## src/rtl/kyber_encode_pkg.sv

```systemverilog
// Shared definitions for the Kyber ByteEncode serializer: buffer sizing,
// FSM state type and frame-length helper.
package kyber_encode_pkg;

    localparam int ELL_MAX = 12;
    localparam int BUF_W   = 24;

    typedef enum logic {
        IDLE = 1'b0,
        RUN  = 1'b1
    } enc_state_t;

    function automatic int bytes_per_frame(input int ell, input int n);
        return (n * ell) / 8;
    endfunction

endpackage

```

## src/rtl/byte_encode.sv

```systemverilog
// Streaming Kyber ByteEncode_ELL: packs ELL-bit coefficients little-endian
// into a byte stream with valid/ready handshakes on both sides.
module byte_encode
    import kyber_encode_pkg::*;
#(
    parameter int ELL        = 12,
    parameter int NUM_COEFFS = 256
) (
    input  logic           clk,
    input  logic           rst,
    input  logic           start,
    input  logic           in_valid,
    output logic           in_ready,
    input  logic [ELL-1:0] in_coeff,
    output logic           out_valid,
    input  logic           out_ready,
    output logic [7:0]     out_byte,
    output logic           out_last,
    output logic           busy,
    output logic           done
);

    localparam int NBYTES = bytes_per_frame(ELL, NUM_COEFFS);
    localparam int CCW    = $clog2(NUM_COEFFS + 1);
    localparam int BCW    = $clog2(NBYTES + 1);

    if ((ELL < 1) || (ELL > ELL_MAX)) begin : g_bad_ell
        $error("byte_encode: ELL out of range 1..12");
    end
    if (((NUM_COEFFS * ELL) % 8) != 0) begin : g_bad_frame
        $error("byte_encode: NUM_COEFFS*ELL must be a multiple of 8");
    end

    enc_state_t       state_r;
    enc_state_t       state_s;
    logic [BUF_W-1:0] buf_r;
    logic [4:0]       cnt_r;
    logic [CCW-1:0]   coeff_cnt_r;
    logic [BCW-1:0]   byte_cnt_r;
    logic             done_r;
    logic             run_s;
    logic             in_fire_s;
    logic             out_fire_s;
    logic [BUF_W-1:0] coeff_ext_s;

    // Outputs derive only from registered state, so no path from in_* or out_ready.
    assign run_s       = (state_r == RUN);
    assign in_ready    = run_s && (cnt_r < 5'd8) && (coeff_cnt_r < CCW'(NUM_COEFFS));
    assign out_valid   = run_s && (cnt_r >= 5'd8);
    assign out_byte    = buf_r[7:0];
    assign out_last    = out_valid && (byte_cnt_r == BCW'(NBYTES - 1));
    assign busy        = run_s;
    assign done        = done_r;
    assign in_fire_s   = in_valid && in_ready;
    assign out_fire_s  = out_valid && out_ready;
    assign coeff_ext_s = BUF_W'(in_coeff);

    // Next-state logic for the IDLE/RUN frame controller.
    always_comb begin
        state_s = state_r;
        case (state_r)
            IDLE: begin
                if (start) begin
                    state_s = RUN;
                end else begin
                    state_s = IDLE;
                end
            end
            RUN: begin
                if (out_fire_s && out_last) begin
                    state_s = IDLE;
                end else begin
                    state_s = RUN;
                end
            end
            default: state_s = IDLE;
        endcase
    end

    // State register.
    always_ff @(posedge clk or posedge rst) begin
        if (rst) begin
            state_r <= IDLE;
        end else begin
            state_r <= state_s;
        end
    end

    // Bit buffer, counters and done pulse; accept and emit never coincide.
    always_ff @(posedge clk or posedge rst) begin
        if (rst) begin
            buf_r       <= '0;
            cnt_r       <= 5'd0;
            coeff_cnt_r <= '0;
            byte_cnt_r  <= '0;
            done_r      <= 1'b0;
        end else begin
            done_r <= run_s && out_fire_s && out_last;
            if (!run_s) begin
                if (start) begin
                    buf_r       <= '0;
                    cnt_r       <= 5'd0;
                    coeff_cnt_r <= '0;
                    byte_cnt_r  <= '0;
                end
            end else if (in_fire_s) begin
                buf_r       <= buf_r | (coeff_ext_s << cnt_r);
                cnt_r       <= cnt_r + 5'(ELL);
                coeff_cnt_r <= coeff_cnt_r + CCW'(1);
            end else if (out_fire_s) begin
                buf_r      <= buf_r >> 8;
                cnt_r      <= cnt_r - 5'd8;
                byte_cnt_r <= byte_cnt_r + BCW'(1);
            end
        end
    end

endmodule

```

## config.mk

```make
export PLATFORM = ihp-sg13g2
export DESIGN_NAME = byte_encode
export DESIGN_NICKNAME = d
export VERILOG_FILES = /design/src/rtl/kyber_encode_pkg.sv /design/src/rtl/byte_encode.sv
export SDC_FILE = /design/constraint.sdc
export NUM_CORES = 1
export LEC_CHECK = 0
export ABC_AREA = 1
export BUFFER_PORTS_ARGS = -buffer_cell sg13g2_buf_2
export CAP_MARGIN = 10
export CORE_MARGIN = 24
export CORE_UTILIZATION = 57
export DETAILED_ROUTE_END_ITERATION = 8
export PLACE_DENSITY = 0.81
export SKIP_LAST_GASP = 1
export SYNTH_ARGS = -nofsm -noshare
export SYNTH_HDL_FRONTEND = slang
export SYNTH_SLANG_ARGS = --single-unit
export TNS_END_PERCENT = 30
```

## constraint.sdc

```tcl
create_clock -name clk -period 1.9 [get_ports clk]
set_clock_uncertainty 0.15 [all_clocks]
set_input_delay 0.285 -clock clk [delete_from_list [all_inputs] [get_ports clk]]
set_output_delay 0.285 -clock clk [all_outputs]
set_load 0.02 [all_outputs]
```

==> metrics.md, run 1 <==
| Metric | Value |
|---|---|
| Hold Slack | 92.25 ps |
| Final Critical Period | about 1600 ps |
| Area grow syn2layout | 10.55% |
| DP Wirelength | ~5800 um |
| Post-Syn Nets | between 200 and 300 |
| Slowest-stage cell, CP | nor4_2 |
| Peak supply drop | 5.840 mV |
| Instance area after placement | around 4400 sq um |
| Period Utilization, post-route | 0.8180 |
| Vias | 1868 |
| Hold Path Class | in -> reg |
| Largest cells by area after synthesis | dfrbpq_1, a21oi_1, nand2_1 |
| Most used cell, CP | inv_2 |
| # fillers | ~340 |
| Final hold violations | 0 |
| Vias in the first global route | 1925 |
| Cells after Synth | between 200 and 300 |
| Setup TNS | 0 ps |
| Worst r2r src | busy |
| Chip height | between 100 and 150 um |
| Hold-fix buffer count after cts | 0 |
| Row Count | 21 |
| Slew at the pin closest to its max-slew limit | around 430 ps |
| Ant diodes | 0 |
| Status | complete, no violations |
| PortBufs | 29 |
| CP peak stage delay | 400 ps |
| Seq/Total Area, Yosys | 0.5603 |
| GRT overflow | 0 |
| CP arrival | around 1500 ps |
| Routed Wire Length | 7254 um |
| Die area | about 18000 sq um |
| DR pass1 iterations | 4 |
| RSZ-0062 raised after global routing | no |
| Root Buffer | buf_4 |
| CP max FO | 8 |
| Avg WL per Cell | around 24 um |
| Num tapcells | 0 |
| Starting Density | 0.6128 |
| Largest area contributor in the netlist | dfrbpq_1 |
| Max-fanout violation count | 0 |
| CP Launch Type | flop |
| Crit end category | flop |
| Drt drc | 0 |
| Htree depth | 3 |
| Synth cell types | 22 |
| Required @ worst endpoint | about 1900 ps |
| Crit Path Category | reg -> reg |
| All-layer global routing usage | 0.05889 |
| Buffer and inverter count on the worst path | 2 |
| Post-route cell area | between 4000 and 5000 sq um |
| Pins over their slew limit | 0 |
| Post-route core utilization | 0.6775 |
| Routed Antenna Nets | 0 |
| Clock Path Buffers | 2 |
| CTS clk-pin slew, worst paths | 40 ps |
| Max_cap viols | 0 |
| IO Pins | 30 |
| Num CTS Buffers | 9 |
| Avg Vias per Cell | between 6 and 7 |
| Worst path cell trace | inv_2, nor4_2, inv_2, nor2_2, nand2_1, a21oi_1 |
| Nets | between 300 and 400 |
| Core area | between 6000 and 7000 sq um |
| Rel. slew slack | 0.8299 |
| Resize count post-CTS | 0 |
| Hold_sp | in_coeff[11] |
| Post-Syn Area | roughly 4000 sq um |
| Dpl ws | around 360 ps |
| Static Leak | approximately 160 nW |
| Die X | between 100 and 150 um |
| Clock tree sinks | 47 |
| Initial antenna violation count | 0 |
| Starting DRC count in detailed routing | ~110 |
| Fmax | around 0.64 GHz |
| Syn Area/Cell | approximately 16 sq um |
| Post-synth top flop | dfrbpq_1 |
| Clock latency on the worst-skew pair | about 230 ps |
| Synth Warn # | 1 |
| Final setup viols | 0 |
| Top-area cell type share of the netlist area | 0.5603 |
| CP top delay family | simple AND/OR/NAND/NOR gates |
| Largest net degree at the start of global routing | 9 |
| PwrDens | 669.5 nW/um^2 |
| GPL Wtd Cong | 0.4996 |
| Seq cells post-synth | between 40 and 50 |
| Fin worst setup slack | approximately 350 ps |
| TritonCTS clock tree | done |
| Setup bufs post-CTS | 0 |
| Setup crit start | busy |
| Global-route wire length before repair | between 10000 and 15000 um |
| Share of cells above drive strength 1 | 0.1833 |
metal layers:
metal,global-route usage,up-vias,routed length (um)
Metal5,0,-,5
Metal4,0,2,116
Metal3,0.09452,27,3307
Metal2,0.1470,868,3825
Metal1,-,971,-
layout by cell type, fill, tap and decap left out:
cell type,Yosys,final
nand3_1,10,10
nor2b_1,14,14
nor3_1,15,15
buf_1,15,16
a21oi_1,28,28
mux2_1,5,5
nand4_1,1,1
buf_4,0,9
and2_1,2,2
inv_1,23,24
a221oi_1,2,2
inv_2,3,3
dfrbpq_1,47,47
xnor2_1,1,1
a22oi_1,10,10
nor4_2,1,1
o21ai_1,14,14
nor2_2,6,6
nand2b_1,3,3
nand2_2,3,3
buf_2,0,32
nand2_1,31,31
nor2_1,22,22
nor2b_2,1,1
through the flow:
stage / power [mW] / cells
floorplan: 2.454 / 257
global placement: 2.650 / 290
detailed placement: 2.678 / 290
CTS: 3.051 / 300
global route: 3.203 / 300
finish: 3.041 / 300
tightest hold or removal path, cell delays in order:
cell     delay [ps]
buf_2            60
nand2_1          40
a21oi_1          50
synth_stat cells (3+ instances only):
cell	instances
a21oi_1	28
buf_1	15
mux2_1	5
nor2_2	6
o21ai_1	14
nor3_1	15
dfrbpq_1	47
nand2_1	31
inv_1	23
nor2_1	22
nor2b_1	14
nand3_1	10
nand2_2	3
a22oi_1	10
nand2b_1	3
inv_2	3
flip-flops by register name (all words and copies together), names as in the netlist:
signal / count
done: 1
busy: 1
cnt_r: 3
buf_r: 24
byte_cnt_r: 9
coeff_cnt_r: 9
kinds of logic after synthesis:
family / count (synthesis) / synth area share
buffers and inverters: 41 / 0.06226
and+or+nand+nor: 109 / 0.2256
AOI/OAI and AO/OA: 54 / 0.1262
muxes: 5 / 0.02208
DFF: 47 / 0.5603
xor gates and xnor gates: 1 / 0.003532
path summary, 6_finish.rpt:
kind	to	slack, ps	depth (start not counted)
min reg2reg	buf_r[21]	130	1
max reg2reg	buf_r[13]	350	6
min	buf_r[15]	90	3
max in group asynchronous	byte_cnt_r[1]	890	4
min in group asynchronous	buf_r[16]	280	2
max	buf_r[13]	350	6
final cells by class:
cell class                      count  area [sq um]  area share
Timing Repair Buffer               48         406.4     0.08946
Multi-Input combinational cell    169          1551      0.3415
Inverter                           26         147.0     0.03235
Clock inverter                      1         5.443    0.001198
Clock buffer                        9         130.6     0.02875
Sequential cell                    47          2302      0.5068
power breakdown:
group | internal, mW | switching [mW]
combinational | 0.314 | 0.427
sequential | 1.78 | 0.147
clock | 0.176 | 0.202
total | 2.26 | 0.777
Power figures use the tool's default switching activity.
==> run 2, diff against run 1 <==
- clock period: 1.9 -> 1.58 ns (I/O delays scaled with it)
==> metrics.md, run 2 (synthesis results as in run 1) <==
| Metric | Value |
|---|---|
| Status | complete, no violations |
| Clock latency on the worst-skew pair | 230 ps (about the same) |
| TritonCTS clock tree | done |
| Num tapcells | 0 (unchanged) |
| Required @ worst endpoint | 1190 ps (-660 ps) |
| Seq pwr share | 0.623 (-0.009) |
| Crit Path Category | reg -> out |
| Area grow syn2layout | 12.05% |
| Fmax | 0.6690 GHz |
| Final hold violations | 0 (unchanged) |
| Nets | 324 (+1.9%) |
| Setup crit start | busy |
| Chip height | 132.9 um (unchanged) |
| Initial antenna violation count | 0 (unchanged) |
| Total Power | 3.689 mW (+21%) |
| Switching share of power | 0.2576 (+0.002300) |
| Starting Density | 0.6128 (unchanged) |
| Row Count | 21 (unchanged) |
| Final Critical Period | 1495 ps |
| Area of the multi-input gates | 1551 sq um (unchanged) |
| Routed Wire Length | 7380 um (+1.7%) |
| Register-to-Register Path Depth | 6 (unchanged) |
| GRT overflow | 0 (unchanged) |
| Share of cells above drive strength 1 | 0.1863 (+0.002941) |
| CTS clk-pin slew, worst paths | 40 ps (about the same) |
| Static Leak | 153.0 nW (-2.4%) |
| Rel. slew slack | 0.8836 (+0.05374) |
| GPL Wtd Cong | 0.5003 (+0.14%) |
| Peak supply drop | 5.526 mV (-5.4%) |
| Instance area after placement | 4445 sq um (+0.86%) |
| Biggest register | buf_r |
| Global-route wire length before repair | 12090 um (+3.3%) |
| Root Buffer | buf_4 |
| PwrDens | 801.0 nW/um^2 (+20%) |
| Comb pwr share | 0.252 (+0.008) |
| DR pass1 iterations | 4 (unchanged) |
| CP Launch Type | flop |
| Routed Antenna Nets | 0 (unchanged) |
| Starting DRC count in detailed routing | 106 (-1.9%) |
| Clock tree sinks | 47 (unchanged) |
| DP Wirelength | 5740 um (-1.4%) |
| Commonest non-fill, non-tap cell in the layout | dfrbpq_1 |
| Die area | 17670 sq um (unchanged) |
| Avg Vias per Cell | 6.092 (-2.2%) |
| Metal4 routed WL | 125 um (+7.8%) |
| R2R Setup Slk | 200 ps (-150 ps) |
| Post-route cell area | 4605 sq um (+1.4%) |
| # fillers | 325 (-3.6%) |
| Largest net degree at the start of global routing | 9 (unchanged) |
| Drt drc | 0 (unchanged) |
| Clock Path Buffers | 2 (unchanged) |
| Vias in the first global route | 1946 (+1.1%) |
| Ant diodes | 0 (unchanged) |
| Num CTS Buffers | 9 (unchanged) |
| Vias | 1864 (-0.21%) |
| PortBufs | 29 (unchanged) |
| Htree depth | 3 (unchanged) |
| CP max FO | 7 (-1) |
| IO Pins | 30 (unchanged) |
| Avg WL per Cell | 24.12 um (-0.26%) |
| Max_cap viols | 0 (unchanged) |
| Switching Power | 0.9503 mW (+22%) |
| Top flop regs | buf_r x24, byte_cnt_r x9, coeff_cnt_r x9 |
| Max reg flops | 24 (unchanged) |
| CP arrival | 1110 ps (-390 ps) |
| Crit end category | output port |
| Critical Path End | out_last |
| Internal power | 2.738 mW (+21%) |
| Pins over their slew limit | 0 (unchanged) |
| RSZ-0062 raised after global routing | yes |
| WL Metal2 | 3908 um (+2.2%) |
| Total area of sequential cells | 2302 sq um (unchanged) |
| Core area | 6706 sq um (unchanged) |
| Hold Slack | 36.21 ps (-56.04 ps) |
| Routed wl Metal3 | 3331 um (+0.73%) |
| Final setup viols | 0 (unchanged) |
| All-layer global routing usage | 0.06129 (+0.002392) |
| Max-fanout violation count | 0 (unchanged) |
| Reg2reg end | buf_r[9] |
| Period Utilization, post-route | 0.9460 |
| Clk pwr share | 0.125 (about the same) |
| Die X | 132.9 um (unchanged) |
| Hold Path Class | in -> reg |
| Worst r2r src | busy |
| Slew at the pin closest to its max-slew limit | 291.8 ps (-134.7 ps) |
| Commonest cells after routing, fill and taps aside | dfrbpq_1, buf_2, nand2_1, a21oi_1, inv_1 |
[run 2: cell count changes in the layout (fill, tap and decap cells not counted)]
| cell | change |
|---|---|
| buf_2 | +1 |
| buf_1 | +4 |
| buf_8 | +1 |
[run 2: through the flow]
stage               setup slack, ps  utilization  TNS, ps  std cells
finish                        85.33       0.6867        0        306
floorplan                     164.0            -        0        257
global placement              131.9       0.6629        0        293
global route                 -41.90       0.6867   -41.90        306
CTS                           58.12       0.6832        0        303
detailed placement            102.0       0.6629        0        293
[run 2: layout make-up]
type	count	share of cell area
repair buffers	54	0.1017
multi-input cells	169	0.3369
clock inverters	1	0.001182
flip-flops and latches	47	0.5000
clock buffers	9	0.02837
inverters	26	0.03191
[run 2: power by group through the flow]
stage               Combinational (mW)  Clock (mW)  Sequential [mW]
global placement                 0.896           0             2.31
CTS                              0.925       0.467             2.30
detailed placement               0.918           0             2.32
floorplan                        0.684           0             2.27
global route                      1.05       0.508             2.33
finish                           0.929       0.460             2.30
[run 2: worst min path at each step]
stage | start | endpoint | cells past startpoint
after global routing | in_coeff[9] | buf_r[13] | 3
after detailed placement | buf_r[18] | buf_r[18] | 1
final | in_coeff[10] | buf_r[14] | 3
after global placement | buf_r[17] | buf_r[17] | 1
after CTS | in_coeff[10] | buf_r[14] | 3
after floorplan | buf_r[17] | buf_r[17] | 1
[run 2: metal layers]
layer	track usage	up-vias	share of wire
Metal5	0	-	0.0019
Metal4	0	3	0.017
Metal3	0.09733	41	0.45
Metal2	0.1543	834	0.53
Metal1	-	986	-
[run 2: timing repair]
item,CTS,global route
setup buffers,0,3
gates resized for setup,0,0
hold buffers,0,0
setup endpoints to repair,0,13
[run 2: critical path: stages (launching register included)]
cell	delay, ps
dfrbpq_1	270
inv_2	110
nor2_2	120
nand2_1	70
nor3_1	160
buf_2	150
==> run 3, diff against run 2 <==
- CELL_PAD_IN_SITES_DETAIL_PLACEMENT: unset -> 0
- CELL_PAD_IN_SITES_GLOBAL_PLACEMENT: unset -> 2
- CORE_UTILIZATION: 57 -> 38
- PLACE_DENSITY: 0.81 -> unset
- PLACE_DENSITY_LB_ADDON: unset -> 0.1
==> metrics.md, run 3 (synthesis results as in run 1) <==
| Metric | Value |
|---|---|
| Status | complete, no violations |
| Routed Wire Length | 7735 um (+4.8%) |
| Core area | 10190 sq um (+52%) |
| CP arrival | 1040 ps (-70 ps) |
| Die area | 23100 sq um (+31%) |
| Fmax | 0.7005 GHz (+4.7%) |
| Share of cells above drive strength 1 | 0.1934 (+0.007168) |
| Commonest non-fill, non-tap cell in the layout | dfrbpq_1 |
| Slowest-stage cell, CP | dfrbpq_1 |
| Total area of sequential cells | 2302 sq um (unchanged) |
| Avg WL per Cell | 25.36 um (+5.2%) |
| Area of the multi-input gates | 1559 sq um (+0.47%) |
| Root Buffer | buf_4 |
| Clock tree sinks | 47 (unchanged) |
| Static Leak | 367.3 nW (+140%) |
| Avg Vias per Cell | 5.846 (-4.0%) |
| Vias in the first global route | 1987 (+2.1%) |
| Chip height | 152.0 um (+14%) |
| PwrDens | 797.9 nW/um^2 (-0.40%) |
| Setup bufs post-CTS | 0 (unchanged) |
| Period Utilization, post-route | 0.9035 (-0.04246) |
| Resize count post-CTS | 0 (unchanged) |
| Hold Path Class | in -> reg |
| Max_cap viols | 0 (unchanged) |
| Setup TNS | 0 ps (unchanged) |
| DP Wirelength | 5983 um (+4.2%) |
| Worst path cell trace | nand3_1, nor2_1, nand2_1, nor3_2, buf_2 |
| Num CTS Buffers | 9 (unchanged) |
| Crit Path Category | reg -> out |
| Peak supply drop | 8.504 mV (+54%) |
| Slew at the pin closest to its max-slew limit | 273.3 ps (-18.56 ps) |
| Biggest register | buf_r |
| Max-fanout violation count | 0 (unchanged) |
| Final Critical Period | 1428 ps (-67.09 ps) |
| CP peak stage delay | 200 ps (-70 ps) |
| GPL Wtd Cong | 0.4835 (-3.4%) |
| Final hold violations | 0 (unchanged) |
| IO Pins | 30 (unchanged) |
| Starting DRC count in detailed routing | 102 (-3.8%) |
| Required @ worst endpoint | 1190 ps (about the same) |
| Nets | 323 (-0.31%) |
| Htree depth | 3 (unchanged) |
| PortBufs | 29 (unchanged) |
| DR pass1 iterations | 4 (unchanged) |
| CP Launch Type | flop |
| Routed Antenna Nets | 0 (unchanged) |
| All-layer global routing usage | 0.04702 (-0.01427) |
| Pins over their slew limit | 0 (unchanged) |
| Clock latency on the worst-skew pair | 230 ps (about the same) |
| Global-route wire length before repair | 12320 um (+1.9%) |
| Post-route core utilization | 0.4526 (-0.2341) |
| Num tapcells | 0 (unchanged) |
| Ant diodes | 0 (unchanged) |
| Final setup viols | 0 (unchanged) |
| Hold-fix buffer count after cts | 0 (unchanged) |
| CTS clk-pin slew, worst paths | 50 ps (about the same) |
| Area grow syn2layout | 12.23% |
| TritonCTS clock tree | done |
| Largest net degree at the start of global routing | 9 (unchanged) |
| Row Count | 26 (+24%) |
| Die X | 152.0 um (+14%) |
| CP max FO | 3 (-4) |
| # fillers | 625 (+92%) |
| GRT overflow | 0 (unchanged) |
| Rel. slew slack | 0.8910 (+0.007401) |
| Initial antenna violation count | 0 (unchanged) |
| Vias | 1783 (-4.3%) |
| Clock Path Buffers | 2 (unchanged) |
| Crit end category | output port |
| Commonest cells after routing, fill and taps aside | dfrbpq_1, buf_2, nand2_1, a21oi_1, inv_1 |
| Total Power | 3.680 mW (-0.24%) |
| Drt drc | 0 (unchanged) |
| Starting Density | 0.4033 (-0.2095) |
| Max reg flops | 24 (unchanged) |
| RSZ-0062 raised after global routing | no |
| Top flop regs | buf_r x24, byte_cnt_r x9, coeff_cnt_r x9 |
==> run 3: changes by cell type in the layout (fill, tap and decap cells not counted), sizes merged <==
cell / delta
buf: -1
==> run 3: worst paths after layout <==
check                      cells past startpoint          start              to  slack [ps]
max                                            5  byte_cnt_r[1]        out_last         150
min                                            3    in_coeff[9]       buf_r[13]          30
max reg2reg                                    8           busy        buf_r[2]         210
min reg2reg                                    1      buf_r[18]       buf_r[18]         130
max in group asynchronous                      4            rst  coeff_cnt_r[8]         750
min in group asynchronous                      2            rst       buf_r[15]         220
==> run 3: worst max-delay path: cells and delay by family (launching register included) <==
kind | cells | cell delay (ps)
buf+inv | 1 | 140
simple gates | 4 | 480
flops | 1 | 200
==> run 3: cell type report <==
cell class | instances | share of cell area
Clock inverter | 1 | 0.001180
Sequential cell | 47 | 0.4992
Clock buffer | 9 | 0.02832
Multi-Input combinational cell | 169 | 0.3379
Timing Repair Buffer | 53 | 0.1015
Inverter | 26 | 0.03186
==> run 3: per-stage QoR <==
stage          std cells  instance area [sq um]  hold slack [ps]  setup WS (ps)
2_1_floorplan        257                   4110            106.9          164.0
3_3_place_gp         295                   4469            117.4          234.1
3_5_place_dp         295                   4469            117.9          202.6
4_1_cts              305                   4605            20.23          48.51
5_1_grt              305                   4612            18.90          28.02
6_report             305                   4612            34.43          152.4
==> run 3: layer usage <==
metal   up-vias  routed length, um  track usage
Metal3        2               3756      0.08188
Metal4        0                 13            0
Metal1      983                  -            -
Metal2      798               3965       0.1089
Metal5        -                  0            0
==> run 3: power breakdown <==
| part | switching [mW] | internal [mW] | total, mW |
|---|---|---|---|
| Sequential | 0.160 | 2.13 | 2.29 |
| Clock | 0.260 | 0.211 | 0.471 |
| Combinational | 0.523 | 0.391 | 0.915 |
| Total | 0.943 | 2.74 | 3.68 |
